$ cat config.mk
export PLATFORM = asap7
export DESIGN_NAME = product_accumulator
export DESIGN_NICKNAME = d
export VERILOG_FILES = /design/src/rtl/product_accumulator.sv
export SDC_FILE = /design/constraint.sdc
export NUM_CORES = 1
export LEC_CHECK = 0
export CORE_ASPECT_RATIO = 1.75
export CORE_MARGIN = 1.2
export CORE_UTILIZATION = 50
export CORNER = TC
export DETAILED_ROUTE_END_ITERATION = 10
export DONT_BUFFER_PORTS = 1
export PLACE_DENSITY = 0.68
export SYNTH_ARGS = -nofsm -noshare
export SYNTH_HDL_FRONTEND = slang
export SYNTH_SLANG_ARGS = --single-unit
$ cat constraint.sdc
# times in ps, capacitances in fF
create_clock -name clk -period 1950 [get_ports clk]
set_input_delay 292.5 -clock clk [delete_from_list [all_inputs] [get_ports clk]]
set_output_delay 292.5 -clock clk [all_outputs]
set_load 2 [all_outputs]
$ cat src/rtl/product_accumulator.sv
// product_accumulator
// Sums unsigned products from an upstream multiplier into frames of len_i
// products and dumps each frame sum once. The sum saturates at full scale,
// and a sticky flag records that saturation happened during the frame.
//
// Ports
//   clk        in   clock, rising-edge
//   rst_n      in   async active-low reset
//   sync_i     in   abort the current frame; restart accumulation
//   en_i       in   data_i holds a valid product this cycle
//   data_i     in   [DATA_WIDTH-1:0] unsigned product
//   len_i      in   [LEN_WIDTH-1:0] products per frame (0 is taken as 1)
//   data_o     out  [ACC_WIDTH-1:0] registered frame sum, held between dumps
//   valid_o    out  one-cycle pulse when data_o has been updated
//   overflow_o out  frame sum saturated; qualified by valid_o
module product_accumulator #(
  parameter int DATA_WIDTH = 16,
  parameter int ACC_WIDTH  = 32,
  parameter int LEN_WIDTH  = 8
) (
  input  logic                  clk,
  input  logic                  rst_n,
  input  logic                  sync_i,
  input  logic                  en_i,
  input  logic [DATA_WIDTH-1:0] data_i,
  input  logic [LEN_WIDTH-1:0]  len_i,
  output logic [ACC_WIDTH-1:0]  data_o,
  output logic                  valid_o,
  output logic                  overflow_o
);

  localparam int SUM_W = ACC_WIDTH + 1;
  localparam logic [ACC_WIDTH-1:0] ACC_MAX = '1;

  logic [ACC_WIDTH-1:0] sum_q;
  logic [LEN_WIDTH-1:0] cnt_q;
  logic [LEN_WIDTH-1:0] len_q;
  logic                 sticky_q;

  logic                 first;
  logic [ACC_WIDTH-1:0] base_sum;
  logic [LEN_WIDTH-1:0] base_cnt;
  logic                 base_sticky;
  logic [LEN_WIDTH-1:0] eff_len;
  logic [SUM_W-1:0]     add_full;
  logic                 add_ovf;
  logic [ACC_WIDTH-1:0] new_sum;
  logic [LEN_WIDTH-1:0] new_cnt;
  logic                 new_sticky;
  logic                 last;

  // A frame starts whenever the counter is empty (after reset or a dump) or
  // when sync_i discards the old frame. In that case the old sum, count and
  // flag are ignored and the length comes straight from len_i.
  always_comb begin
    first       = sync_i || (cnt_q == '0);
    base_sum    = first ? '0 : sum_q;
    base_cnt    = first ? '0 : cnt_q;
    base_sticky = first ? 1'b0 : sticky_q;
    if (first)
      eff_len = (len_i == '0) ? LEN_WIDTH'(1) : len_i;
    else
      eff_len = len_q;
    add_full   = SUM_W'(base_sum) + SUM_W'(data_i);
    add_ovf    = add_full[ACC_WIDTH];
    new_sum    = add_ovf ? ACC_MAX : add_full[ACC_WIDTH-1:0];
    new_sticky = base_sticky | add_ovf;
    // cnt_q stays below eff_len, so this increment cannot wrap.
    new_cnt    = base_cnt + LEN_WIDTH'(1);
    last       = en_i && (new_cnt == eff_len);
  end

  always_ff @(posedge clk or negedge rst_n) begin
    if (!rst_n) begin
      sum_q      <= '0;
      cnt_q      <= '0;
      len_q      <= '0;
      sticky_q   <= 1'b0;
      data_o     <= '0;
      valid_o    <= 1'b0;
      overflow_o <= 1'b0;
    end else begin
      valid_o <= 1'b0;
      if (en_i) begin
        if (first)
          len_q <= eff_len;
        if (last) begin
          data_o     <= new_sum;
          overflow_o <= new_sticky;
          valid_o    <= 1'b1;
          sum_q      <= '0;
          cnt_q      <= '0;
          sticky_q   <= 1'b0;
        end else begin
          sum_q    <= new_sum;
          cnt_q    <= new_cnt;
          sticky_q <= new_sticky;
        end
      end else if (sync_i) begin
        sum_q    <= '0;
        cnt_q    <= '0;
        sticky_q <= 1'b0;
      end
    end
  end

endmodule

# ---- Word-level counts from Yosys, hierarchy flattened
# Cells that the tools add are included.
dict set report word_totals {
  register_bits 83
  inputBits 28
  out_inout_bits 34
  wordCells 35
}
dict set report classes {
  n_addsub 2
  n_eq_ne 1
  mux 17
  bitwise 1
  n_reduce_logical 7
}
# op count
set op_table {}
lappend op_table {{32-bit 2-to-1 mux} 5}
lappend op_table {{8-bit 2-to-1 mux} 6}
lappend op_table {{32-bit by 16-bit adder with 33-bit output} 1}
lappend op_table {{8-bit logical NOT} 2}
lappend op_table {{8-bit by 1-bit adder with 8-bit output, second input constant} 1}
lappend op_table {{8-bit == test} 1}
lappend op_table {{1-bit 2-to-1 mux} 6}
lappend op_table {{2-bit AND reduction} 2}
lappend op_table {{2-bit nonzero test} 1}
lappend op_table {{1-bit logical AND} 1}
lappend op_table {{1-bit logical OR} 1}
lappend op_table {{1-bit bitwise OR} 1}

# ---- Logic depth before layout (Yosys ltp)
# Gate-level depths: netlist (run 1).
dict set report logic_depth {
  depth_word 8
  depth_mapped 22
  depth_no_buf 14
}

# ---- Worst setup path before layout (run 1)
# OpenSTA, ideal clock, no wires.
dict set report synth_timing {
  path_kind {input port to flip-flop}
  from {input sync_i}
  to {register sum_q[30]}
  setup_ps 28.4
  t_arrival_ps 849.6
  required_time_ps 1921.6
  path_slack_ps 1072.0
  cell_stages 20
  n_path_buf 7
  cell_sequence {BUFx3 > AOI21x1 > BUFx2 > BUFx2 > BUFx2 > AND2x2 > FAx1 > OR3x1 > AO21x1 > OA211x2 > OR4x1 > AO21x1 > AO21x2 > AO21x1 > BUFx6f > OR2x2 > BUFx6f > BUFx12f > AO21x1 > OAI21x1}
}
dict set report synth_via {
  elab_chain_cells 7
  word_cells_on_any_way 12
  classes_between {add/sub (2); eq/ne (1); mux (6); reduce/logical (3)}
}
# element line
set synth_lines {}
lappend synth_lines {{start: declaration} 23} ;# input logic sync_i,
lappend synth_lines {{branches (longest 7 deep; another with 32-bit by 16-bit adder with 33-bit output)} --}
lappend synth_lines {{end signal: assignment} 95} ;# sum_q <= new_sum;
lappend synth_lines {{end: declaration} 35} ;# logic [ACC_WIDTH-1:0] sum_q;
# Several ways; the timed one is not identified.
# A chain may end at the register's enable or synchronous reset.

# ---- Worst setup path after layout (run 1)
dict set report layout_timing {
  from {input sync_i}
  to {register data_o[29]}
}
dict set report layout_via {
  elab_chain_cells 6
  word_cells_on_any_way 10
  classes_between {add/sub (2); eq/ne (1); mux (4); reduce/logical (3)}
}
# element line
set layout_lines {}
lappend layout_lines {{1-bit logical OR *} 56} ;# first = sync_i || (cnt_q == '0);
lappend layout_lines {{8-bit 2-to-1 mux} 58} ;# base_cnt = first ? '0 : cnt_q;
lappend layout_lines {{8-bit by 1-bit adder with 8-bit output} 69} ;# new_cnt = base_cnt + LEN_WIDTH'(1);
lappend layout_lines {{8-bit == test} 70} ;# last = en_i && (new_cnt == eff_len);
lappend layout_lines {{1-bit logical AND} 70}
lappend layout_lines {{2-bit AND reduction (no line)} --}
lappend layout_lines {{end signal: assignment} 88} ;# data_o <= new_sum;
lappend layout_lines {{end: declaration} 27} ;# output logic [ACC_WIDTH-1:0] data_o,
# Every way passes the cells marked *; elsewhere a longest branch is shown, timed or not.

==> results of run 1 <==
==> layer usage <==
layer  vias up  global-route usage
M5           4              0.0321
M6           2            0.000487
M2        3771               0.174
M3         389               0.238
M1        2445                   -
M7           -             0.00153
M4          80              0.0257
==> metrics by stage <==
step	setup WS (ps)	hold WS, ps	total power [mW]	util
final	1090	56.6	0.154	0.539
after global routing	1082	58.9	0.160	0.539
after CTS	1107	56.7	0.155	0.539
after detailed placement	1034	57.6	0.124	0.530
after global placement	1038	57.2	0.124	0.530
after floorplan	1072	54.4	0.119	-
==> worst max-delay path, cell delays in order <==
cell     delay [ps]
AO21x2           82
NOR2x1           37
FAx1             39
OR3x1            37
AO21x1           22
OA211x2          39
OR4x1            45
AO21x1           29
AO21x2           31
AO21x1           45
OR2x2            93
OA211x2          82
AOI21x1          14
==> placed cells by master (no fill, tap or decap), types with 3 or more instances in the layout <==
cell type	n
DFFASRHQNx1	83
TIEHIx1	83
INVx1	73
AO21x1	62
XNOR2x2	46
OR2x2	40
AOI21x1	39
OA21x2	38
AND2x2	31
NOR2x1	30
AND3x1	26
OR3x1	22
NAND2x1	19
OAI21x1	18
OA211x2	17
AO32x1	16
OR4x1	13
AO21x2	12
AND4x1	11
BUFx4	9
XOR2x2	7
MAJx2	7
OAI22x1	7
AOI211x1	5
AND5x1	5
OA31x2	4
OR5x1	3
OA22x2	3
INVx4	3
==> power by group through the flow <==
stage	Combinational (mW)	Sequential, mW	Clock (mW)
after floorplan	0.0573	0.0620	0
after global placement	0.0609	0.0630	0
after detailed placement	0.0613	0.0631	0
after CTS	0.0614	0.0617	0.0315
after global routing	0.0645	0.0623	0.0330
final	0.0611	0.0617	0.0310
==> cell families after synthesis <==
family,synth area share
flops,0.337
xor+xnor,0.0929
other cells,0.000469
fa+ha+maj,0.0120
simple gates,0.202
compound gates,0.278
buf+inv,0.0775
==> flip-flops by register name (all words and copies together) (netlist names) <==
signal	flops
overflow_o	1
len_q	8
sticky_q	1
sum_q	32
valid_o	1
cnt_q	8
data_o	32
==> how the worst max path moves through the flow <==
stage	start	endpoint
global placement	sync_i	data_o[29]
detailed placement	sync_i	data_o[29]
CTS	sync_i	data_o[29]
finish	sync_i	data_o[29]
global route	sync_i	data_o[29]
floorplan	sync_i	sum_q[30]
==> final cells by class <==
cell class	instances	share of cell area
Multi-Input combinational cell	498	0.554
Sequential cell	83	0.319
Tap cell	132	0.0390
Tie cell	83	0.0368
Inverter	74	0.0330
Clock buffer	11	0.0121
Clock inverter	5	0.00444
Timing Repair Buffer	2	0.00177
==> qor.yml, run 1 <==
outcome:
  status: "complete, no violations"
cells_and_area:
  syn_to_final_growth_pct: 5.64
  nets: 780
  diodes: 0
  fillers: 997
  drive_above_1_share: 0.302
  final_cells: 888
  postLayoutCellArea_um2: 98.6
  ff_latch_area_um2: 31.5
  multiInputGateArea_um2: 54.6
synth:
  netlist_top_cells_count: "83 x DFFASRHQNx1, 73 x INVx1, 62 x AO21x1"
  ys_async_sr_fraction: 1.00
  synth_flop_cell: "DFFASRHQNx1"
  ys_types: 43
  synth_top_area_frac: 0.337
  yosysSeqAreaShare: 0.337
  synth.area.top_cells: "DFFASRHQNx1 34%, XNOR2x2 7.9%, AO21x1 5.8%"
  yosys.cell_count.top_type: "DFFASRHQNx1"
  synth_seq_cells: 83
  ys_warn_count: 1
  synthCells: 697
  syn_avg_cell_area_um2: 0.134
  netlist_area_um2: 93.4
  yosysTopAreaCell: "DFFASRHQNx1"
routing:
  route.detailed.drc: 0
  routed-via-count: 6691
  highest_layer: "M7"
  wire_per_inst_um: 2.36
  antenna_left: 0
  drt_iter0_markers: 109
  wirelength_mm: 2.10
  wl_m3_mm: 1.22
  viasPerCell: 7.53
  wl_m4_um: 164
  m2_length_um: 626
  dr.pass1.iters: 4
global_routing:
  grt_max_degree: 84
  track_usage: 0.0984
  overflow: 0
  grt_pass1_vias: 6314
  grt_pass1_wl_mm: 3.27
floorplan:
  rows: 66
  die_x_um: 12.7
  dieArea_um2: 261
  fp.coreArea_um2: 183
  io_pins: 62
  die_h_um: 20.5
  start_util: 0.511
power_and_ir_drop:
  ir_worst_vdd_v: 0.000610
  seq_power_share: 0.401
  pwr-share-clk: 0.201
  pwr_density_cell_nw_per_um2: 1560
  internal_power_mw: 0.0963
  switchingPower_mw: 0.0574
  combPwrFrac: 0.397
  power.leakage_nw: 70.7
  switching_share: 0.373
clocking:
  h-tree-depth: 3
  cts-resized-gates: 0
  clk_path_buf_depth: 2
  cts_setup_buffers: 0
  clockRootBuffer: "BUFx4"
  clk_latency_ps: 67
  path_clk_slew_ps: 26
  clock_sinks: 83
  cts_tree: "done"
  cts_hold_buf: 0
  cts_buffers: 9
timing:
  finClkSkew_ps: 4.89
  post-route-min-period_ps: 860
  slew_viol_final: 0
  slew_headroom: 0.417
  fin_crit_sh: 0.441
  totalNegativeSetupSlack_ps: 0
  rsz0062_at_grt: "false"
  finalSetupViolations: 0
  worst_slew_pin_slew_ps: 186
  fmax_ghz: 1.16
  finalHoldViolCount: 0
critical_path:
  worstSetupEndpointType: "register"
  ff2ff_path_depth: 14
  ff2ff_setup_slack_ps: 1122
  path_max_fanout: 41
  critPathArrivalTime_ps: 906
  r2r_end: "data_o[29]"
  reg2reg_from: "cnt_q[0]"
  crit_type: "primary input to register"
  required_ps: 1995
  start_kind: "primary input"
min_path:
  hp-class: "register to register"
  holdPathEnd: "sticky_q"
  min_from: "sticky_q"
  min_path_cells: 1
place:
  port_buffers: 0
  gp_congestion: 0.596
  dpl-instance-area_um2: 97.0
  dp.cells: 872
  place_hpwl_mm: 1.54
job:
  maxCapViolCount: 0
(Power assumes the default switching activity.)
==> inputs of run 2 (changes only) <==
PLACE_DENSITY = 0.7   (was 0.68)
clock period = 720 ps   (was 1950 ps; I/O delays follow)
==> run 2 against run 1 <==
  * Sequential share of layout area fell by 0.16 points
  * Clock power rose to 2.8 times the previous value
  * Combinational power rose to 2.7 times the previous value
  * Wire length about the same
  * Non-clock buffer count grew 5
  * Flip-flop and latch count unchanged
  * Worst hold slack lost 39 ps
  * Cell count rose by 0.56%
  * Critical endpoint unchanged
==> qor.yml, run 2 (synthesis gave the netlist of run 1 again) <==
critical_path:
  required_ps: 768  # -1227 ps
  worstSetupEndpointType: "register"
  cp.buffers_inverters: 0  # unchanged
  critPathArrivalTime_ps: 715  # -191 ps
  crit_path_top_delay_cell: "DFFASRHQNx1"
  ff2ff_path_depth: 14  # unchanged
  max_stage_delay_ps: 89  # -4 ps
  crit_type: "register to register"
  start_kind: "register"
  crit_family: "compound AO/OA/AOI/OAI gates"
  crit_chain: "AND4x2, AO21x2, NOR2x1, FAx1, OR3x1, AO21x1, OA211x2, OR4x1, AO21x1, AO21x2, AO21x1, OR2x2, OA211x2, AOI21x1"
  crit_top_cell: "AO21x1"
  path_max_fanout: 32  # -22%
  critPathLaunch: "cnt_q[5]"
  reg2reg_from: "cnt_q[5]"
  cp_num_cells: 14  # +1
cells_and_area:
  fillers: 1000  # +0.30%
  syn_to_final_growth_pct: 6.17
  postLayoutCellArea_um2: 99.1  # +0.50%
  nets: 785  # +0.64%
  diodes: 0  # unchanged
  drive_above_1_share: 0.306  # +0.00459
  reg.largest.list: "data_o: 32 flops, sum_q: 32 flops"
  layout_common_cells: "83 x DFFASRHQNx1, 83 x TIEHIx1, 73 x INVx1"
timing:
  rsz0062_at_grt: "false"
  fmax_ghz: 1.50
  slew_viol_final: 0  # unchanged
  finClkSkew_ps: 5.89  # +1.01 ps
  slew_headroom: 0.478  # +0.0607
  finalHoldViolCount: 0  # unchanged
  finalSetupViolations: 0  # unchanged
  post-route-min-period_ps: 666
  worst_slew_pin_slew_ps: 167  # -19.4 ps
  fin_crit_sh: 0.925
  totalNegativeSetupSlack_ps: 0  # unchanged
global_routing:
  overflow: 0  # unchanged
  grt_max_degree: 84  # unchanged
  track_usage: 0.0989  # +0.000479
  grt_pass1_wl_mm: 3.28  # +0.52%
  grt_pass1_vias: 6266  # -0.76%
outcome:
  status: "complete, no violations"
power_and_ir_drop:
  ir_worst_vdd_v: 0.00191  # +210%
  power.leakage_nw: 71.6  # +1.2%
  pwr_density_cell_nw_per_um2: 4240  # +170%
  total_power_mw: 0.420  # +170%
clocking:
  h-tree-depth: 3  # unchanged
  clk_path_buf_depth: 2  # unchanged
  clockRootBuffer: "BUFx4"
  clk_latency_ps: 67  # about the same
  cts-resized-gates: 0  # unchanged
  clock_sinks: 83  # unchanged
  cts_hold_buf: 0  # unchanged
  cts_buffers: 9  # unchanged
  path_clk_slew_ps: 25  # about the same
  cts_setup_buffers: 0  # unchanged
  cts_tree: "done"
place:
  gp_congestion: 0.574  # -3.7%
  dpl-instance-area_um2: 97.4  # +0.45%
  place_hpwl_mm: 1.59  # +3.0%
  port_buffers: 0  # unchanged
routing:
  dr.pass1.iters: 4  # unchanged
  wirelength_mm: 2.10  # about the same
  antenna_left: 0  # unchanged
  route.detailed.drc: 0  # unchanged
  wire_per_inst_um: 2.35  # -0.51%
  routed-via-count: 6649  # -0.63%
  viasPerCell: 7.45  # -1.2%
  drt_iter0_markers: 186  # +71%
floorplan:
  start_util: 0.511  # unchanged
  die_x_um: 12.7  # unchanged
  rows: 66  # unchanged
  die_h_um: 20.5  # unchanged
  fp.coreArea_um2: 183  # unchanged
  dieArea_um2: 261  # unchanged
  io_pins: 62  # unchanged
min_path:
  hp-class: "primary input to async pin"
job:
  maxCapViolCount: 0  # unchanged
[run 2: changes by cell type in the layout (fill, tap and decap cells not counted), sizes merged]
cell | previous run | this run
BUF | 13 | 20
INV | 79 | 77
[run 2: area by class of cell]
| cell class | count | area, µm² | area share |
|---|---|---|---|
| tie | 83 | 3.63 | 0.0366 |
| multi-input combinational | 498 | 54.6 | 0.551 |
| sequential | 83 | 31.5 | 0.317 |
| inverter | 74 | 3.25 | 0.0328 |
| timing repair buffer | 7 | 0.612 | 0.00618 |
| clock inverter | 3 | 0.248 | 0.00250 |
| clock buffer | 13 | 1.44 | 0.0146 |
| tap | 132 | 3.85 | 0.0388 |
[run 2: path summary, 6_finish.rpt]
| check | slack [ps] | to |
|---|---|---|
| worst max register to register | 54 | data_o[29] |
| max in group asynchronous | 661 | data_o[11] |
| worst min register to register | 57 | sticky_q |
| worst max-delay path | 54 | data_o[29] |
| min in group clk | 44 | len_q[4] |
| worst min-delay path | 17 | data_o[4] |
[run 2: through the flow]
step           worst slack (ps)  instances  utilization  hold WS, ps
6_report                   53.8        893        0.542         17.3
5_1_grt                    36.9        893        0.542         12.3
4_1_cts                    60.1        893        0.542         15.2
3_5_place_dp               58.1        877        0.533         57.2
3_3_place_gp               66.9        877        0.533         57.9
2_1_floorplan              20.0        779            -         54.4
[run 2: power breakdown]
part | switching (mW) | internal, mW | total [mW]
Combinational | 0.0872 | 0.0796 | 0.167
Clock | 0.0485 | 0.0375 | 0.0860
Sequential | 0.0181 | 0.149 | 0.167
[run 2: routing by layer]
| metal | wire [µm] | global-route usage |
|---|---|---|
| M7 | 0 | 0 |
| M6 | 0 | 0 |
| M5 | 80 | 0.0296 |
| M4 | 163 | 0.0231 |
| M3 | 1210 | 0.238 |
| M2 | 644 | 0.182 |
==> inputs of run 3 (changes only) <==
ABC_AREA = 1   (was unset)
SKIP_LAST_GASP = 1   (was unset)
==> run 3 against run 2 <==
  * Non-clock buffer count down 1
  * Final area up 14%
  * Register-to-register slack better by 98 ps
  * Combinational power down 33%
  * Largest power group is now combinational logic
==> qor.yml, run 3 <==
outcome:
  status: "complete, no violations"
timing:
  slew_viol_final: 0  # unchanged
  finalSetupViolations: 0  # unchanged
  worst_slew_pin_slew_ps: 229  # +62.0 ps
  holdWs_ps: 14.6  # -2.73 ps
  finalHoldViolCount: 0  # unchanged
  fin_crit_sh: 0.789  # -0.136
  rsz0062_at_grt: "false"
  slew_headroom: 0.284  # -0.194
  finClkSkew_ps: 4.85  # -1.04 ps
  setup_ws_ps: 152  # +98.2 ps
  fmax_ghz: 1.76  # +17%
  totalNegativeSetupSlack_ps: 0  # unchanged
  post-route-min-period_ps: 568  # -98.2 ps
cells_and_area:
  syn_to_final_growth_pct: 6.18  # about the same
  final_cells: 1087  # +22%
  layout_common_cells: "165 x INVx1, 122 x NAND2x1, 113 x OAI21x1"
  reg.largest.list: "data_o: 32 flops, sum_q: 32 flops"
  multiInputGateArea_um2: 64.4  # +18%
  drive_above_1_share: 0.131  # -0.175
  fillers: 1170  # +17%
  ff_latch_area_um2: 31.5  # unchanged
  postLayoutCellArea_um2: 113  # +14%
  layout_commonest_cell: "INVx1"
  final_util: 0.546  # +0.00399
  nets: 974  # +24%
  diodes: 0  # unchanged
synth:
  yosys.cell_count.top_type: "INVx1"
  synth_flop_cell: "DFFASRHQNx1"
  synth_seq_cells: 83  # unchanged
  synth_top_area_frac: 0.295  # -0.0417
  netlist_area_um2: 107  # +14%
  netlist_top_cells_count: "165 x INVx1, 122 x NAND2x1, 113 x OAI21x1"
  ys_types: 31  # -28%
  syn_avg_cell_area_um2: 0.121  # -9.4%
  ys_async_sr_fraction: 1.00  # unchanged
  synthCells: 878  # +26%
  yosysTopAreaCell: "DFFASRHQNx1"
  yosysSeqAreaShare: 0.295  # -0.0417
  ys_warn_count: 1  # unchanged
  synth.area.top_cells: "DFFASRHQNx1 30%, OAI21x1 12%, NAND2x1 10%"
power_and_ir_drop:
  seq_power_share: 0.362  # -0.036
  switchingPower_mw: 0.124  # -20%
  ir_worst_vdd_v: 0.00108  # -43%
  internal_power_mw: 0.172  # -35%
  combPwrFrac: 0.379  # -0.018
  pwr-share-clk: 0.259  # +0.054
  total_power_mw: 0.296  # -30%
  power.leakage_nw: 80.2  # +12%
  pwr_density_cell_nw_per_um2: 2620  # -38%
  switching_share: 0.418  # +0.0519
critical_path:
  path_max_fanout: 47  # +47%
  worstSetupEndpointType: "register"
  required_ps: 779  # +10 ps
  critPathArrivalTime_ps: 627  # -88 ps
  start_kind: "register"
  crit_type: "register to register"
routing:
  viasPerCell: 6.56  # -12%
  antenna_left: 0  # unchanged
  dr.pass1.iters: 4  # unchanged
  wl_m4_um: 169  # +3.7%
  wirelength_mm: 2.18  # +3.6%
  routed-via-count: 7129  # +7.2%
  highest_layer: "M5"
  m2_length_um: 676  # +5.0%
  wire_per_inst_um: 2.00  # -15%
  route.detailed.drc: 0  # unchanged
  drt_iter0_markers: 140  # -25%
  wl_m3_mm: 1.27  # +4.3%
clocking:
  h-tree-depth: 3  # unchanged
  path_clk_slew_ps: 26  # about the same
  cts_hold_buf: 0  # unchanged
  cts_buffers: 9  # unchanged
  cts_setup_buffers: 0  # unchanged
  clk_latency_ps: 67  # about the same
  clockRootBuffer: "BUFx4"
  clock_sinks: 83  # unchanged
  clk_path_buf_depth: 2  # unchanged
  cts_tree: "done"
  cts-resized-gates: 0  # unchanged
place:
  dpl-instance-area_um2: 112  # +15%
  port_buffers: 0  # unchanged
  pre_cts_ws_ps: 166  # +108 ps
  dp.cells: 1074  # +22%
  place_hpwl_mm: 1.73  # +9.1%
  gp_congestion: 0.618  # +7.6%
global_routing:
  grt_max_degree: 84  # unchanged
  grt_pass1_vias: 6649  # +6.1%
  track_usage: 0.0928  # -0.00609
  overflow: 0  # unchanged
  grt_pass1_wl_mm: 3.44  # +4.9%
floorplan:
  dieArea_um2: 292  # +12%
  rows: 70  # +6.1%
  die_h_um: 21.7  # +6.0%
  io_pins: 62  # unchanged
  die_x_um: 13.4  # +5.5%
  fp.coreArea_um2: 207  # +13%
  start_util: 0.514  # +0.00368
min_path:
  hp-class: "primary input to async pin"
job:
  maxCapViolCount: 0  # unchanged
## run 3: cell count changes after synthesis, moves of 22 or more
cell / before / now
XOR2x2: 7 / 36
OAI21x1: 18 / 113
AO21x1: 62 / 19
NAND3x1: 2 / 24
OR2x2: 40 / 1
INVx1: 73 / 165
NOR2x1: 30 / 80
OA21x2: 38 / 10
XNOR2x2: 46 / 6
NAND2x1: 19 / 122
OR3x1: 22 / 46
## run 3: worst max-delay path, stage by stage, from the launching register on
cell,delay (ps)
DFFASRHQNx1,77
NAND2x1,28
NOR2x1,15
AOI21x1,26
BUFx10,44
INVx2,40
NOR2x1,16
AO21x1,20
XNOR2x2,40
NOR2x1,14
NAND2x1,11
NOR2x1,13
NAND3x1,11
OAI21x1,102
BUFx6f,62
OAI21x1,15
## run 3: power by group through the flow
stage	registers, mW	clock network, mW	logic [mW]
after floorplan	0.109	0	0.107
after global placement	0.110	0	0.112
after detailed placement	0.110	0	0.112
after CTS	0.107	0.0775	0.113
after global routing	0.108	0.0819	0.118
final	0.107	0.0765	0.112
## run 3: area by class of cell
type / count / area share
tie cells: 83 / 0.0321
clock buffers: 11 / 0.0106
repair buffers: 6 / 0.00773
flip-flops and latches: 83 / 0.278
multi-input cells: 595 / 0.569
clock inverters: 2 / 0.00142
inverters: 167 / 0.0648
well taps: 140 / 0.0361
## run 3: final timing paths
check	from	to	slack, ps	cells after the start
min in group clk	len_i[2]	len_q[2]	44	1
worst min register to register	sum_q[0]	sum_q[0]	67	2
worst max-delay path	cnt_q[0]	sum_q[28]	152	15
max in group asynchronous	rst_n	data_o[21]	647	0
worst max register to register	cnt_q[0]	sum_q[28]	152	15
worst min-delay path	rst_n	data_o[1]	15	0
## run 3: kinds of logic after synthesis
kind of cell | Yosys count | share of synthesized area
XOR/XNOR | 42 | 0.0632
flip-flops | 83 | 0.295
other | 1 | 0.000411
adder cells (fa/ha/maj) | 1 | 0.00192
AO/OA/AOI/OAI | 199 | 0.212
buffers and inverters | 199 | 0.0999
AND/OR/NAND/NOR | 353 | 0.328
## run 3: per-layer routing
| layer | vias up | GRT usage |
|---|---|---|
| M7 | - | 0 |
| M2 | 3972 | 0.175 |
| M3 | 318 | 0.220 |
| M5 | 0 | 0.0241 |
| M1 | 2792 | - |
| M6 | 0 | 0 |
| M4 | 47 | 0.0241 |
